$ cat src/rtl/bundle_fetch_queue_if.sv
`default_nettype none
// ============================================================================
//  Module      : bundle_fetch_queue_if
//  Description : Handshake and status bundle for the fetch-to-decode queue.
//                The slave modport is the queue itself. The master modport is
//                the environment around it: fetch, decode and branch
//                resolution.
//  Revision    : 1.0 - initial release
// ============================================================================
interface bundle_fetch_queue_if #(
  parameter int DEPTH    = 4,
  parameter int BUNDLE_W = 128,
  parameter int PC_W     = 32
);
  localparam int CNT_W = $clog2(DEPTH) + 1;

  // Upstream (fetch) side
  logic                in_valid;
  logic                in_ready;
  logic [BUNDLE_W-1:0] in_bundle;
  logic [PC_W-1:0]     in_pc;

  // Downstream (decode) side
  logic                out_valid;
  logic                out_ready;
  logic [31:0]         out_ixu1_inst;
  logic [31:0]         out_ixu2_inst;
  logic [31:0]         out_lsu_inst;
  logic [31:0]         out_branch_inst;
  logic [PC_W-1:0]     out_pc;

  // Squash and status
  logic                flush;
  logic [CNT_W-1:0]    count;
  logic [7:0]          flush_drops;

  // Queue side
  modport slave (
    input  in_valid, in_bundle, in_pc, out_ready, flush,
    output in_ready, out_valid, out_ixu1_inst, out_ixu2_inst,
           out_lsu_inst, out_branch_inst, out_pc, count, flush_drops
  );

  // Fetch / decode / branch-unit side
  modport master (
    output in_valid, in_bundle, in_pc, out_ready, flush,
    input  in_ready, out_valid, out_ixu1_inst, out_ixu2_inst,
           out_lsu_inst, out_branch_inst, out_pc, count, flush_drops
  );
endinterface
`default_nettype wire

$ cat src/rtl/bundle_fetch_queue.sv
`default_nettype none
// ============================================================================
//  Module      : bundle_fetch_queue
//  Description : Circular FIFO of PC-tagged VLIW bundles. It decouples
//                instruction fetch from the four decode lanes. The head
//                bundle is split into IXU1/IXU2/LSU/BRANCH slots. A flush
//                empties the queue and counts the discarded entries in a
//                saturating counter.
//  Revision    : 1.0 - initial release
// ============================================================================
module bundle_fetch_queue #(
  parameter int DEPTH    = 4,
  parameter int BUNDLE_W = 128,
  parameter int PC_W     = 32
) (
  input  wire                    clk,
  input  wire                    rst,
  bundle_fetch_queue_if.slave    bus
);
  localparam int PTR_W   = $clog2(DEPTH);
  localparam int CNT_W   = PTR_W + 1;
  localparam int ENTRY_W = PC_W + BUNDLE_W;
  localparam logic [CNT_W-1:0] FULL_COUNT = CNT_W'(DEPTH);

  // Storage: each entry is {pc, bundle}. It is never reset, because an
  // entry is only read after it has been written.
  logic [ENTRY_W-1:0] r_mem [DEPTH];

  logic [PTR_W-1:0] r_wr_ptr;
  logic [PTR_W-1:0] r_rd_ptr;
  logic [CNT_W-1:0] r_count;
  logic [7:0]       r_flush_drops;

  logic               w_in_ready;
  logic               w_out_valid;
  logic               w_enq;
  logic               w_deq;
  logic [ENTRY_W-1:0] w_head;
  logic [8:0]         w_drop_sum;
  logic [7:0]         w_drop_next;

  // Status flags. Both depend only on the registered count, so there is no
  // combinational path from out_ready to in_ready.
  always_comb begin
    w_in_ready  = (r_count != FULL_COUNT);
    w_out_valid = (r_count != '0);
  end

  // Transfer qualifiers. Flush blocks both transfers.
  always_comb begin
    w_enq = bus.in_valid & w_in_ready  & ~bus.flush;
    w_deq = w_out_valid  & bus.out_ready & ~bus.flush;
  end

  // Saturating accumulation of the entries discarded by a flush
  always_comb begin
    w_drop_sum  = {1'b0, r_flush_drops} + 9'(r_count);
    w_drop_next = w_drop_sum[8] ? 8'hFF : w_drop_sum[7:0];
  end

  // Bundle write into the tail slot
  always_ff @(posedge clk) begin
    if (w_enq) begin
      r_mem[r_wr_ptr] <= {bus.in_pc, bus.in_bundle};
    end
  end

  // Pointer, occupancy and drop-counter state. Flush has the highest priority.
  always_ff @(posedge clk or posedge rst) begin
    if (rst) begin
      r_wr_ptr      <= '0;
      r_rd_ptr      <= '0;
      r_count       <= '0;
      r_flush_drops <= '0;
    end else if (bus.flush) begin
      r_wr_ptr      <= '0;
      r_rd_ptr      <= '0;
      r_count       <= '0;
      r_flush_drops <= w_drop_next;
    end else begin
      if (w_enq) begin
        r_wr_ptr <= r_wr_ptr + PTR_W'(1);
      end
      if (w_deq) begin
        r_rd_ptr <= r_rd_ptr + PTR_W'(1);
      end
      case ({w_enq, w_deq})
        2'b10:   r_count <= r_count + CNT_W'(1);
        2'b01:   r_count <= r_count - CNT_W'(1);
        default: r_count <= r_count;
      endcase
    end
  end

  // Head read. The data is forced to zero while the queue is empty, so
  // unwritten storage never reaches the decode lanes.
  always_comb begin
    w_head = w_out_valid ? r_mem[r_rd_ptr] : '0;
  end

  // Slot split of the head bundle and status outputs
  always_comb begin
    bus.in_ready        = w_in_ready;
    bus.out_valid       = w_out_valid;
    bus.out_pc          = w_head[ENTRY_W-1:BUNDLE_W];
    bus.out_ixu1_inst   = w_head[127:96];
    bus.out_ixu2_inst   = w_head[95:64];
    bus.out_lsu_inst    = w_head[63:32];
    bus.out_branch_inst = w_head[31:0];
    bus.count           = r_count;
    bus.flush_drops     = r_flush_drops;
  end
endmodule
`default_nettype wire
$ cat src/flat_wrapper.sv
// flat-port wrapper written by rule: the top's interface ports become plain ports
module bundle_fetch_queue_flat 
#(
  parameter int DEPTH    = 4,
  parameter int BUNDLE_W = 128,
  parameter int PC_W     = 32
)
  (clk, rst, bus_in_valid, bus_in_bundle, bus_in_pc, bus_out_ready, bus_flush, bus_in_ready, bus_out_valid, bus_out_ixu1_inst, bus_out_ixu2_inst, bus_out_lsu_inst, bus_out_branch_inst, bus_out_pc, bus_count, bus_flush_drops);
  bundle_fetch_queue_if #(.DEPTH(DEPTH), .BUNDLE_W(BUNDLE_W), .PC_W(PC_W)) bus_i ();
  input  wire clk;
  input  wire rst;
  input wire logic [$bits(bus_i.in_valid)-1:0] bus_in_valid;
  input wire logic [$bits(bus_i.in_bundle)-1:0] bus_in_bundle;
  input wire logic [$bits(bus_i.in_pc)-1:0] bus_in_pc;
  input wire logic [$bits(bus_i.out_ready)-1:0] bus_out_ready;
  input wire logic [$bits(bus_i.flush)-1:0] bus_flush;
  output wire logic [$bits(bus_i.in_ready)-1:0] bus_in_ready;
  output wire logic [$bits(bus_i.out_valid)-1:0] bus_out_valid;
  output wire logic [$bits(bus_i.out_ixu1_inst)-1:0] bus_out_ixu1_inst;
  output wire logic [$bits(bus_i.out_ixu2_inst)-1:0] bus_out_ixu2_inst;
  output wire logic [$bits(bus_i.out_lsu_inst)-1:0] bus_out_lsu_inst;
  output wire logic [$bits(bus_i.out_branch_inst)-1:0] bus_out_branch_inst;
  output wire logic [$bits(bus_i.out_pc)-1:0] bus_out_pc;
  output wire logic [$bits(bus_i.count)-1:0] bus_count;
  output wire logic [$bits(bus_i.flush_drops)-1:0] bus_flush_drops;
  assign bus_i.in_valid = bus_in_valid;
  assign bus_i.in_bundle = bus_in_bundle;
  assign bus_i.in_pc = bus_in_pc;
  assign bus_i.out_ready = bus_out_ready;
  assign bus_i.flush = bus_flush;
  assign bus_in_ready = bus_i.in_ready;
  assign bus_out_valid = bus_i.out_valid;
  assign bus_out_ixu1_inst = bus_i.out_ixu1_inst;
  assign bus_out_ixu2_inst = bus_i.out_ixu2_inst;
  assign bus_out_lsu_inst = bus_i.out_lsu_inst;
  assign bus_out_branch_inst = bus_i.out_branch_inst;
  assign bus_out_pc = bus_i.out_pc;
  assign bus_count = bus_i.count;
  assign bus_flush_drops = bus_i.flush_drops;
  bundle_fetch_queue #(.DEPTH(DEPTH), .BUNDLE_W(BUNDLE_W), .PC_W(PC_W)) u_core (.clk(clk), .rst(rst), .bus(bus_i));
endmodule
$ cat config.mk
export PLATFORM = asap7
export DESIGN_NAME = bundle_fetch_queue_flat
export DESIGN_NICKNAME = d
export VERILOG_FILES = /design/src/rtl/bundle_fetch_queue_if.sv /design/src/rtl/bundle_fetch_queue.sv /design/src/flat_wrapper.sv
export SDC_FILE = /design/constraint.sdc
export NUM_CORES = 1
export LEC_CHECK = 0
export BUFFER_PORTS_ARGS = -buffer_cell BUFx2_ASAP7_75t_R
export CELL_PAD_IN_SITES_DETAIL_PLACEMENT = 2
export CELL_PAD_IN_SITES_GLOBAL_PLACEMENT = 2
export CORE_MARGIN = 1.5
export CORE_UTILIZATION = 42
export CORNER = WC
export CTS_CLUSTER_DIAMETER = 5
export DETAILED_ROUTE_END_ITERATION = 6
export PLACE_DENSITY = 0.86
export SLEW_MARGIN = 0
export SYNTH_ARGS = -nofsm -noshare
export SYNTH_HDL_FRONTEND = slang
export SYNTH_SLANG_ARGS = --single-unit
$ cat constraint.sdc
# times in ps, capacitances in fF
create_clock -name clk -period 875 [get_ports clk]
set_input_delay 218.75 -clock clk [delete_from_list [all_inputs] [get_ports clk]]
set_output_delay 218.75 -clock clk [all_outputs]
set_load 2 [all_outputs]
==> impl.org, run 1 <==
** STA
- Unrepaired setup endpoints after global routing :: false
- Headroom to the max-slew limit came out at -8.84%.
- For the final database, setup skew stands at 17.1 ps.
- Hold Slack :: 93.8 ps
- Final setup vio count :: 39
- Once routing completed, OpenROAD measured the worst setup slack at -16.0 ps.
- Total count of max-transition violations in the final report :: 64
- Final hold violation count :: 0
- Total Negative Setup Slacks :: -281 ps
- After layout, the minimum clock period comes to 891 ps.
- In the finished design, the share of the clock period the worst path needs comes to 102%.
- At the pin with the least slew margin, the transition time is 348 ps.
- Highest attainable clock frequency :: 1.12 GHz

** Critical path
- STA puts the critical path data arrival time at 672 ps.
- Along the worst path, the maximum fanout reaches 102.
- In this design, the stage delay of the slowest critical-path cell is 146 ps.
- Crit path cell chain :: BUFx6f -> OA211x2 -> OA21x2 -> BUFx2
- The endpoint identified for the worst register-to-register timing path is u_core.r_mem[0][102].
- Startpoint class of the critical path :: register
- RR Startpoint :: u_core.r_wr_ptr[1]
- Among all stages on the critical path, the largest delay is contributed by OA211x2.
- The critical path contains buffers and inverters numbering 2 combined.
- Data on the critical path is required at its endpoint by 656 ps.
- STA classifies the critical path endpoint as a primary output.
- Critical path class :: reg2out
- The setup check on the worst reg-to-reg path leaves a slack of 224 ps.
- The number of cells on the worst reg-to-reg path is 5.
- Crit path max-delay family :: compound AO/OA/AOI/OAI gates

** Placed design
- Dpl hpwl :: between 8 and 9 mm
- Area post-placement :: 481 um^2
- Final weighted congestion of routability-driven global placement :: 0.542
- Buffers added on ports :: 337
- In this run, placement finished with an instance count of 4214.
- At the placement stage, the worst setup path has a slack of around 170 ps.

** Clock network
- The H-tree was split into 3 levels.
- Clk slew on worst S/H paths :: approximately 17 ps
- TritonCTS built the clock tree.
- Count of hold buffers inserted by post-cts repair :: 0
- Insertion delay of the later-clocked pin in the worst-skew pair :: 159 ps
- Maximum clock insertion buffer count :: 3
- Buffers inserted during clock tree synthesis total 110.
- Clock sink count :: 655
- In this run the clock root is driven by a BUFx8.

** Detailed routing
- Across all layers, the routed design uses 37900 vias.
- Drt total wl :: 14.1 mm
- The first detailed-routing pass took 4 iterations.
- The first routing iteration left 808 violations.
- Final antenna-violating net count :: 0
- After detailed routing, the average wire length per cell comes to 3.18 um.
- DRC violation count after routing :: 0
- In the routed layout, each cell is associated on average with a via count of 8.54.

** Layout
- # nets final :: 4196
- Final Instance Count excl. Fillers :: 4436
- Share of layout cells above drive strength 1 :: 36.7%
- Final core area utilization :: 47.9%
- Synthesis-to-layout area growth :: 12.8%
- Total inserted antenna cells :: 0
- Total non-filler cell area in the finished layout :: between 500 and 600 um^2
- Fill cells in the final layout number 7081.

** Yosys
- Average cell area after synthesis :: 0.122 um^2
- After synthesis, the netlist uses 38 different library cells.
- Complex-gate fraction of the synthesized area :: 24.9%
- Of the total synthesized cell area, the portion taken by AND, OR, NAND and NOR gates is 20.6%.
- Synthesis handed over a netlist of 3884 instances.
- The share of the Yosys chip area taken by registers is 40.7%.
- Async set-reset flop share out of synthesis :: 2.29%
- Number of synthesis warnings :: 1
- The synthesized netlist devotes 0.0709% of its cell area to adder and majority cells.
- Top FF cell, synth :: DFFHQNx1
- Post-synthesis cell area :: 473 um^2
- After synthesis, the largest family of logic cells by area is compound AO/OA/AOI/OAI gates.
- Synth Register Bits :: between 600 and 700
- The synthesized netlist devotes 0.136% of its cell area to XOR and XNOR gates.

** Die
- After floorplanning, the core was divided into between 100 and 150 placement rows.
- The die is 36.6 um wide.
- The die is 36.6 um tall.
- Die area :: approximately 1300 um^2
- Starting utilization of the core area :: 42.5%
- Number of primary I/O pins :: approximately 340
- The core region is 1110 um^2.

** Global route
- Global routing used 12.1% of the available tracks.
- The first global-routing pass estimated 20.9 mm of wire.
- Entering global routing, the biggest net connects 109 pins.
- Vias in the first global route :: 35800
- Global routing finished with a remaining overflow of 0.

** Min path
- The startpoint identified for the worst hold timing path is u_core.bus.flush_drops[7].
- Hold Path Class :: reg2reg
- The worst hold path terminates at u_core.bus.flush_drops[6].
- Worst Hold Path Cells :: 1

** Pwr
- The design draws approximately 3.1 mW.
- Largest voltage drop on the vdd net :: 2310 uV
- Total power density per cell area :: 5890 nW/um^2
- Cell leakage power :: 6770 nW

** Outcome
- Result of the run :: complete, but fails checks
- The checks that failed: slew limit, setup timing.

** Run
- Maxcap violations :: 0
[metal layers]
| metal | up-vias | routed length (um) | GRT usage (%) |
|---|---|---|---|
| M1 | 13700 | - | - |
| M4 | 339 | 1340 | 3.44 |
| M6 | 0 | 10 | 0 |
| M2 | 21700 | 5520 | 28.2 |
| M7 | - | 0 | 0 |
| M5 | 6 | 379 | 2.42 |
| M3 | 2124 | 6850 | 24.9 |
[repair_timing]
item / 4_1_cts / 5_1_grt
resized for setup: 1 / 3
endpoints found under the hold margin: 0 / 0
pin swaps: 0 / 0
setup endpoints to repair: 35 / 99
setup buffers: 0 / 11
gates cloned: 0 / 0
[layout by cell type (no fill, tap or decap), types with 11 or more instances in the layout]
cell type	count
OA211x2	325
OR4x1	163
BUFx24	13
OA21x2	325
BUFx3	16
AO21x2	200
BUFx6f	19
BUFx4f	19
AND4x1	480
NAND2x1	328
BUFx5	28
INVx5	11
BUFx2	382
INVx3	20
INVx1	655
DFFHQNx1	640
AO21x1	283
BUFx10	16
TIEHIx1	15
BUFx16f	106
DFFASRHQNx1	15
[synth_stat cells (2+ instances only)]
library cell | number | area (um^2)
BUFx12f | 22 | 5.77
AOI21x1 | 2 | 0.233
AND4x1 | 480 | 49.0
AO21x2 | 200 | 20.4
NAND2x1 | 328 | 28.7
AND3x1 | 4 | 0.350
BUFx2 | 365 | 26.6
INVx1 | 658 | 28.8
OR2x2 | 3 | 0.262
NOR2x1 | 4 | 0.350
BUFx6f | 3 | 0.437
OA21x2 | 325 | 33.2
OR3x1 | 10 | 0.875
AOI22x1 | 5 | 0.729
XNOR2x2 | 3 | 0.481
DFFHQNx1 | 640 | 187
AND2x2 | 4 | 0.350
OR4x2 | 2 | 0.233
OR4x1 | 163 | 16.6
AO21x1 | 283 | 24.8
OA211x2 | 325 | 37.9
NOR3x1 | 2 | 0.321
BUFx3 | 16 | 1.40
BUFx4f | 9 | 1.05
DFFASRHQNx1 | 15 | 5.69
[layout make-up]
type                    instances  area [um^2]  share of cell area (%)
repair buffers                435         34.8                    6.53
well taps                     308         8.98                    1.68
tie cells                      15        0.656                   0.123
multi-input cells            2154          216                    40.6
clock inverters                37         3.85                   0.722
inverters                     659         29.0                    5.44
clock buffers                 173         47.2                    8.85
flip-flops and latches        655          192                    36.1
[logic make-up (layout without fill, tap and decap cells)]
family	Yosys count	count (layout)
XOR/XNOR	4	4
AND/OR/NAND/NOR	1004	1004
other	1	15
adder cells (fa/ha/maj)	2	2
flip-flops	655	655
AO/OA/AOI/OAI	1144	1144
buffers and inverters	1074	1304
[registers in the layout, indices dropped and copies added, names as in the netlist]
register and cells:
u_core.r_mem 640, u_core.r_wr_ptr 2, u_core.bus.flush_drops 8, u_core.bus.count 3, u_core.r_rd_ptr 2
[worst max-delay path by stage]
stage	startpoint	endpoint	slack, ps	depth (start not counted)
2_1_floorplan	u_core.bus.count[2]	bus_out_pc[22]	272	5
4_1_cts	u_core.r_rd_ptr[0]	bus_out_branch_inst[18]	2	6
5_1_grt	u_core.r_rd_ptr[1]	bus_out_lsu_inst[22]	5	5
3_5_place_dp	bus_in_valid	u_core.r_mem[3][137]	166	7
3_3_place_gp	u_core.r_rd_ptr[1]	bus_out_lsu_inst[8]	172	5
6_report	u_core.r_rd_ptr[1]	bus_out_branch_inst[4]	-16	4
[power by group]
group	internal, mW	switching (mW)
clock	0.907	0.387
combinational	0.345	0.325
sequential	1.06	0.105
Note: power is estimated with default switching activity, not from simulation.
==> run 2, diff against run 1 <==
--- a/config.mk
+++ b/config.mk
@@ -9,11 +9,11 @@
 export CELL_PAD_IN_SITES_DETAIL_PLACEMENT = 2
 export CELL_PAD_IN_SITES_GLOBAL_PLACEMENT = 2
 export CORE_MARGIN = 1.5
-export CORE_UTILIZATION = 42
+export CORE_UTILIZATION = 30
 export CORNER = WC
 export CTS_CLUSTER_DIAMETER = 5
 export DETAILED_ROUTE_END_ITERATION = 6
-export PLACE_DENSITY = 0.86
+export PLACE_DENSITY = 0.65
 export SLEW_MARGIN = 0
 export SYNTH_ARGS = -nofsm -noshare
 export SYNTH_HDL_FRONTEND = slang
==> impl.org, run 2 (synthesized netlist as in run 1, its figures left out) <==
** Global route
- The largest net degree at the start of global routing was 98 (was 109).
- The total global-route track usage is 9.32% (was 12.1%).
- The wire length of the first global-routing pass is 21.2 mm (was 20.9 mm).
- The via count of the first global-routing pass came to 35000 (was 35800).
- Leftover overflow at the end of global routing :: 0 (unchanged)

** STA
- The slew at the pin with the worst max-slew slack is 290 ps (was 348 ps).
- The least setup slack across all paths after layout came to 35.8 ps (was -16.0 ps).
- Final hold violation count :: 0 (unchanged)
- Unrepaired setup endpoints after global routing :: false (unchanged)
- Highest attainable clock frequency :: 1.19 GHz (was 1.12 GHz)
- The final clock period utilization by the worst path came to 95.9% (was 102%).
- The shortest period the worst path allows was 839 ps (was 891 ps).
- Final setup vio count :: 0 (was 39)
- The post-route clock skew was 16.0 ps (was 17.1 ps).
- Total Negative Setup Slacks :: 0 ps (was -281 ps)
- The number of pins with negative max-slew slack in the final report was 0 (was 64).
- The worst slew slack as a fraction of its limit came to 9.42% (was -8.84%).

** Die
- Number of primary I/O pins :: 338 (unchanged)
- The area of the die came to 1820 um^2 (was 1340 um^2).
- The initial core utilization is 30.2% (was 42.5%).
- Die span in y :: 42.7 um (was 36.6 um)
- The floorplan core area is 1560 um^2 (was 1110 um^2).
- Cell Rows :: 146 (was 123)
- Die boundary width :: 42.7 um (was 36.6 um)

** Clock network
- Clock sink count :: 655 (unchanged)
- Clk slew on worst S/H paths :: 13 ps (was 17 ps)
- The CTS root buffer is BUFx8 (unchanged).
- The number of buffers created by CTS is 130 (was 110).
- CTS H-tree depth :: 4 (was 3)
- The maximum clock insertion buffer count was 3 (unchanged).
- The hold buffer count at cts is 0 (unchanged).
- Insertion delay of the later-clocked pin in the worst-skew pair :: 169 ps (was 159 ps)
- The TritonCTS clock tree was built (unchanged).

** Layout
- The combined area of the multi-input logic cells came to 216 um^2 (unchanged).
- Synthesis-to-layout area growth :: 14.8% (was 12.8%)
- Largest reg by FF count :: u_core.r_mem (unchanged)
- Share of layout cells above drive strength 1 :: 37.3% (was 36.7%)
- The non-filler instance count after layout was 4527 (was 4436).
- The cell area after layout is 543 um^2 (was 533 um^2).
- The footprint of the flip-flops and latches is 192 um^2 (unchanged).
- Leading cell types in the layout, fill and taps excluded :: 655 x INVx1, 640 x DFFHQNx1, 480 x AND4x1 (unchanged)
- The fill cell instance count of the final layout came to 8860 (was 7081).
- The count of antenna diodes in the layout is 0 (unchanged).
- The number of flip-flops under the largest register name is 640 (unchanged).
- The most common library cell in the layout ignoring fill and taps was INVx1 (unchanged).
- # nets final :: 4223 (was 4196)

** Detailed routing
- Average wire per cell in the routed design :: 3.20 um (was 3.18 um)
- Number of vias after detailed routing :: 36800 (was 37900)
- First drt pass iteration count :: 4 (unchanged)
- The residual antenna-violating net count after detailed routing came to 0 (unchanged).
- Drt first-iter violations :: 606 (was 808)
- Drt total wl :: 14.5 mm (was 14.1 mm)
- DRC violation count after routing :: 0 (unchanged)
- Detail-routed via count per cell :: 8.13 (was 8.54)

** Critical path
- The startpoint-to-endpoint class of the critical path is reg2out (unchanged).
- The launching element type of the critical path is a register (unchanged).
- Slowest CP cell :: BUFx6f (was OA211x2)
- The critical path capture point type is a primary output (unchanged).
- The cell family contributing the most delay on the critical path is buffers and inverters (was compound AO/OA/AOI/OAI gates).
- Critical Path Max Stage Delay :: 93 ps (was 146 ps)
- Data required time at the worst endpoint :: 656 ps (about the same)
- Crit path cell chain: BUFx3 -> BUFx6f -> NAND2x1 -> OA211x2 -> OA21x2 -> BUFx2 (was BUFx6f -> OA211x2 -> OA21x2 -> BUFx2).
- Bufs and invs on worst path :: 3 (was 2)
- Critical path arrival :: 620 ps (was 672 ps)
- Maximum fanout along the worst path :: 78 (was 102)

** Placed design
- The post-placement cell count came to 4289 (was 4214).
- Final weighted congestion of routability-driven global placement :: 0.534 (was 0.542)
- The placed standard-cell area came to 484 um^2 (was 481 um^2).
- The pre-CTS worst setup slack is 163 ps (was 166 ps).
- Dpl hpwl :: 8.69 mm (was 8.06 mm)
- The count of input and output buffers came to 337 (unchanged).

** Pwr
- The post-layout total power is 3.26 mW (was 3.14 mW).
- The worst-case vdd ir drop was 2120 uV (was 2310 uV).
- Total power density per cell area :: 6010 nW/um^2 (was 5890 nW/um^2)
- Cell leakage power :: 6940 nW (was 6770 nW)

** Outcome
- Result of the run :: completed (was complete, but fails checks)

** Run
- The number of max-cap violations was 0 (unchanged).

** Min path
- The class of the tightest hold or removal check was reg2reg (unchanged).
==> run 2: changes by cell type in the layout (fill, tap and decap cells not counted), moves of 6 or more <==
| cell | before | now |
|---|---|---|
| BUFx16f | 106 | 134 |
| BUFx2 | 382 | 397 |
| BUFx4f | 19 | 27 |
| BUFx6f | 19 | 27 |
| BUFx8 | 9 | 1 |
| BUFx24 | 13 | 7 |
| INVx5 | 11 | 5 |
==> run 2: through the flow <==
step	utilization [%]	hold slack [ps]
after global routing	34.7	95.1
after CTS	34.7	92.2
after floorplan	-	89.3
after detailed placement	31.0	93.9
after global placement	31.0	94.3
final	34.7	94.9
==> run 2: worst paths after layout <==
kind                                           start  depth (start not counted)  slack [ps]                        end
min reg2reg                u_core.bus.flush_drops[6]                          1          95  u_core.bus.flush_drops[6]
min in group asynchronous                        rst                          2         109  u_core.bus.flush_drops[7]
max reg2reg                      u_core.bus.count[0]                          7         248        u_core.r_mem[0][40]
max                               u_core.r_rd_ptr[0]                          6          36      bus_out_ixu1_inst[11]
max in group asynchronous                        rst                          2         705         u_core.r_rd_ptr[0]
min                        u_core.bus.flush_drops[6]                          1          95  u_core.bus.flush_drops[6]
==> run 2: cell type report <==
type                            count  share of cell area, %
Tie cell                           15                  0.121
Timing Repair Buffer              442                   6.61
Sequential cell                   655                   35.4
Multi-Input combinational cell   2154                   39.9
Clock buffer                      203                   9.80
Inverter                          659                   5.34
Clock inverter                     33                  0.846
Tap cell                          366                   1.97
==> run 2: worst reg2reg max path: stages, from the launching register on <==
cell and delay, ps:
DFFASRHQNx1 100, BUFx2 64, NAND2x1 37, OA211x2 49, BUFx6f 74, BUFx5 116, AND4x1 129, AO21x2 27
==> run 2: what timing repair did <==
action,in CTS,in global routing
resized for setup,0,4
pin swaps,0,1
endpoints found under the hold margin,0,0
setup buffers,1,0
setup endpoints to repair,46,62
==> run 2: report_power, final <==
group	internal, mW	switching (mW)	total (mW)	leakage, nW
clock network	1.00	0.422	1.43	1200
logic	0.345	0.315	0.664	3810
registers	1.07	0.101	1.17	1920
==> run 2: layer usage <==
metal	part of all wire, %	routed length, um	up-vias	track usage [%]
M6	0	0	0	0
M7	0	0	-	0
M1	-	-	13800	-
M3	46	6700	1484	18.2
M4	6.4	934	359	2.57
M5	3.2	459	0	2.20
M2	44	6400	21100	22.4
==> run 3, diff against run 2 <==
--- a/config.mk
+++ b/config.mk
@@ -5,6 +5,7 @@
 export SDC_FILE = /design/constraint.sdc
 export NUM_CORES = 1
 export LEC_CHECK = 0
+export ABC_AREA = 1
 export BUFFER_PORTS_ARGS = -buffer_cell BUFx2_ASAP7_75t_R
 export CELL_PAD_IN_SITES_DETAIL_PLACEMENT = 2
 export CELL_PAD_IN_SITES_GLOBAL_PLACEMENT = 2
@@ -13,7 +14,7 @@
 export CORNER = WC
 export CTS_CLUSTER_DIAMETER = 5
 export DETAILED_ROUTE_END_ITERATION = 6
-export PLACE_DENSITY = 0.65
+export PLACE_DENSITY = 0.64
 export SLEW_MARGIN = 0
 export SYNTH_ARGS = -nofsm -noshare
 export SYNTH_HDL_FRONTEND = slang
==> impl.org, run 3 <==
** Layout
- Multi-input combinational cell area :: 200 um^2 (was 216 um^2)
- Synthesis-to-layout area growth :: 17.6% (was 14.8%)
- Flip-flop count of the largest register after layout :: 640 (unchanged)
- Share of layout cells above drive strength 1 :: 28.3% (was 37.3%)
- # nets final :: 3583 (was 4223)
- Number of fill cells :: 7630 (was 8860)
- Most frequent standard cell in the layout excluding fill and tap cells :: AO21x1 (was INVx1)
- The largest register by flop count was u_core.r_mem (unchanged).
- The fraction of the core area covered by cells at the end of the flow came to 35.5% (was 34.7%).
- The footprint of the flip-flops and latches is 192 um^2 (unchanged).
- Leading cell types in the layout, fill and taps excluded :: 963 x AO21x1, 640 x DFFHQNx1, 380 x BUFx2 (was 655 x INVx1, 640 x DFFHQNx1, 480 x AND4x1)
- The cell area after layout was 494 um^2 (was 543 um^2).
- Total inserted antenna cells :: 0 (unchanged)
- The non-filler instance count after layout is 3860 (was 4527).

** STA
- The post-route clock skew is 28.1 ps (was 16.0 ps).
- Pin slew with the least headroom to its limit :: 252 ps (was 290 ps)
- Shortest clock period the worst path allows after layout :: 848 ps (was 839 ps)
- The final clock period utilization by the worst path came to 96.9% (was 95.9%).
- The total negative setup slack was 0 ps (unchanged).
- Unrepaired setup endpoints after global routing :: false (unchanged)
- Highest attainable clock frequency :: 1.18 GHz (was 1.19 GHz)
- Setup WS post-layout :: 26.9 ps (was 35.8 ps)
- Total count of max-transition violations in the final report :: 0 (unchanged)
- The final hold violation count came to 0 (unchanged).
- Relative slew margins :: 21.2% (was 9.42%)
- Final setup vio count :: 0 (unchanged)

** Clock network
- The latest clock arrival within the worst-skew pair was 169 ps (about the same).
- Clock sink count :: 655 (unchanged)
- The clock-pin slew on the worst setup and hold paths was 17 ps (was 13 ps).
- CTS tree :: built (unchanged)
- The CTS root buffer is BUFx8 (unchanged).
- CTS buffer count :: 116 (was 130)
- The deepest level of the CTS H-tree is 3 (was 4).
- Maximum clock insertion buffer count :: 3 (unchanged)

** Global route
- The wire length of the first global-routing pass came to 16.4 mm (was 21.2 mm).
- The total global-route track usage came to 7.97% (was 9.32%).
- Largest net degree at the start of global routing :: 81 (was 98)
- Leftover overflow at the end of global routing :: 0 (unchanged)
- Vias in the first global route :: 27700 (was 35000)

** Critical path
- Count of cells along the worst register-to-register path :: 7 (unchanged)
- The terminus of the critical flop-to-flop path was u_core.r_mem[1][8] (was u_core.r_mem[0][40]).
- Critical path class :: reg2out (unchanged)
- The minimum setup slack among reg-to-reg paths came to 267 ps (was 248 ps).
- The largest driver fanout on the critical path was 80 (was 78).
- The launch instance of the worst register-to-register path was u_core.bus.count[1] (was u_core.bus.count[0]).
- Startpoint class of the critical path :: register (unchanged)
- Element type at the critical path end :: primary output (unchanged)
- The data arrival time of the worst path is 629 ps (was 620 ps).
- The critical path data required time was 656 ps (about the same).

** Run
- The number of max-cap violations came to 0 (unchanged).

** Yosys
- Synth Register Bits :: 655 (unchanged)
- Cell with the most instances after synthesis :: AO21x1 (was INVx1)
- The biggest area consumer among synthesized cells is DFFHQNx1 (unchanged).
- Cell types occupying the most area after synthesis: DFFHQNx1 44%, AO21x1 20%, OA21x2 7.8%, NAND2x1 7.1%, NOR2x1 6.9% (was DFFHQNx1 39%, AND4x1 10%, OA211x2 8.0%, OA21x2 7.0%, INVx1 6.1%).
- Synth unique cells :: 30 (was 38)
- Async set-reset flop share out of synthesis :: 2.29% (unchanged)
- Fraction of the yosys area taken by sequential cells :: 45.8% (was 40.7%)
- Number of synthesis warnings :: 1 (unchanged)
- The synthesized cell area is 420 um^2 (was 473 um^2).
- The dominant synthesized flop cell is DFFHQNx1 (unchanged).
- The portion of synthesized cell area occupied by the leading cell type is 44.4% (was 39.5%).
- Most frequent cells after synthesis :: 963 x AO21x1, 640 x DFFHQNx1, 339 x NAND2x1 (was 658 x INVx1, 640 x DFFHQNx1, 480 x AND4x1)
- Gate count after technology mapping :: 3114 (was 3884)
- Average cell area after synthesis :: 0.135 um^2 (was 0.122 um^2)

** Min path
- The startpoint of the lowest-slack hold path was bus_in_bundle[120] (was u_core.bus.flush_drops[6]).
- Endpoint with the worst hold slack :: u_core.r_mem[3][120] (was u_core.bus.flush_drops[6])
- Hold Path Class :: in2reg (was reg2reg)
- The hold path depth was 2 (was 1).

** Die
- The number of top-level pins is 338 (unchanged).
- The die width is 40.4 um (was 42.7 um).
- The floorplan core area is 1390 um^2 (was 1560 um^2).
- The row count came to 138 (was 146).
- The height of the chip is 40.4 um (was 42.7 um).
- Die area :: 1630 um^2 (was 1820 um^2)
- The initial core utilization is 30.2% (about the same).

** Placed design
- The pre-CTS worst setup slack is 154 ps (was 163 ps).
- Area post-placement :: 439 um^2 (was 484 um^2)
- The weighted congestion at the end of routability-driven global placement is 0.523 (was 0.534).
- The count of input and output buffers came to 337 (unchanged).
- The placed wire-length estimate came to 7.23 mm (was 8.69 mm).
- The post-placement cell count was 3636 (was 4289).

** Detailed routing
- Number of vias after detailed routing :: 28700 (was 36800)
- First drt pass iteration count :: 4 (unchanged)
- The length of routed wiring on M2 was 4.98 mm (was 6.40 mm).
- The post-detailed-routing wire length is 11.1 mm (was 14.5 mm).
- Average wire per cell in the routed design :: 2.87 um (was 3.20 um)
- The DRC violation count after routing is 0 (unchanged).
- Drt first-iter violations :: 494 (was 606)
- The routed wire length on M4 was 812 um (was 934 um).
- The total length of routed M3 wires was 4.80 mm (was 6.70 mm).
- The residual antenna-violating net count after detailed routing was 0 (unchanged).
- Detail-routed via count per cell :: 7.44 (was 8.13)

** Outcome
- Result of the run: completed (unchanged).

** Pwr
- The combinational group share of total power is 28.8% (was 20.4%).
- The clock network fraction of design power was 35.3% (was 43.7%).
- Part of the power in registers :: 35.9% (about the same)
- The worst-case vdd ir drop was 2430 uV (was 2120 uV).
- Total power density per cell area :: 7710 nW/um^2 (was 6010 nW/um^2)
- The total internal power came to 2.72 mW (was 2.42 mW).
- Sw frac :: 28.4% (was 25.7%)
- The leakage power came to 6100 nW (was 6940 nW).
- Sw power :: 1.08 mW (was 839 uW)
[run 3: cell count changes after synthesis, sizes merged, moves of 8 or more]
| cell | delta |
|---|---|
| OAI21 | +8 |
| AND4 | -478 |
| OR3 | -8 |
| NOR2 | +330 |
| AOI21 | +164 |
| AO21 | +480 |
| OA211 | -325 |
| NAND2 | +15 |
| OR4 | -164 |
| BUF | -145 |
| INV | -635 |
[run 3: how the worst max path moves through the flow]
stage	from	endpoint	slack, ps
3_5_place_dp	bus_flush	u_core.r_mem[0][73]	154
4_1_cts	u_core.r_rd_ptr[1]	bus_out_branch_inst[25]	0.5
6_report	u_core.r_rd_ptr[0]	bus_out_lsu_inst[26]	27
5_1_grt	u_core.r_rd_ptr[0]	bus_out_ixu2_inst[26]	1
3_3_place_gp	bus_flush	u_core.r_mem[0][73]	167
2_1_floorplan	u_core.bus.count[1]	bus_out_ixu1_inst[0]	264
[run 3: kinds of logic (layout without fill, tap and decap cells)]
logic type               Yosys count  count (layout)  synth area share [%]
AND/OR/NAND/NOR                  696             696                  14.7
XOR/XNOR                           3               3                 0.114
buffers and inverters            294             680                  6.52
other                              1              15                0.0104
adder cells (fa/ha/maj)            2               2                0.0798
flip-flops                       655             655                  45.8
AO/OA/AOI/OAI                   1463            1463                  32.8
[run 3: metrics by stage]
step           hold WS, ps  power, mW
2_1_floorplan         94.0       2.24
3_3_place_gp          95.8       2.48
3_5_place_dp          96.1       2.49
4_1_cts               72.6       3.84
5_1_grt               71.7       3.95
6_report              91.3       3.81
[run 3: worst max-delay path: stages, from the launching register on]
cell and delay, ps:
DFFASRHQNx1 98, BUFx10 61, BUFx10 75, AO21x1 60, AO21x1 38, AOI21x1 24
BUFx2 41
[run 3: final cells by class]
type                    instances  area share [%]
clock buffers                 177            9.89
clock inverters                38            1.04
inverters                      24           0.245
multi-input cells            2164            40.6
flip-flops and latches        655            38.9
well taps                     346            2.04
tie cells                      15           0.133
repair buffers                441            7.19
[run 3: power groups by stage]
stage                     registers (mW)  clock network (mW)  logic, mW
final                               1.37                1.35       1.10
after global routing                1.38                1.40       1.17
after CTS                           1.37                1.36       1.11
after detailed placement            1.39                   0       1.10
after global placement              1.39                   0       1.10
after floorplan                     1.36                   0      0.879
[run 3: metal layers]
metal | up-vias | global-route usage, %
M1 | 11200 | -
M2 | 16200 | 19.4
M3 | 935 | 14.5
M4 | 334 | 3.00
M5 | 2 | 2.26
M6 | 0 | 0
M7 | - | 0
[run 3: what timing repair did]
action,CTS,global route
setup buffers,2,6
setup endpoints to repair,127,149
cloned,0,1
hold buffers,0,0
gates resized for setup,9,30
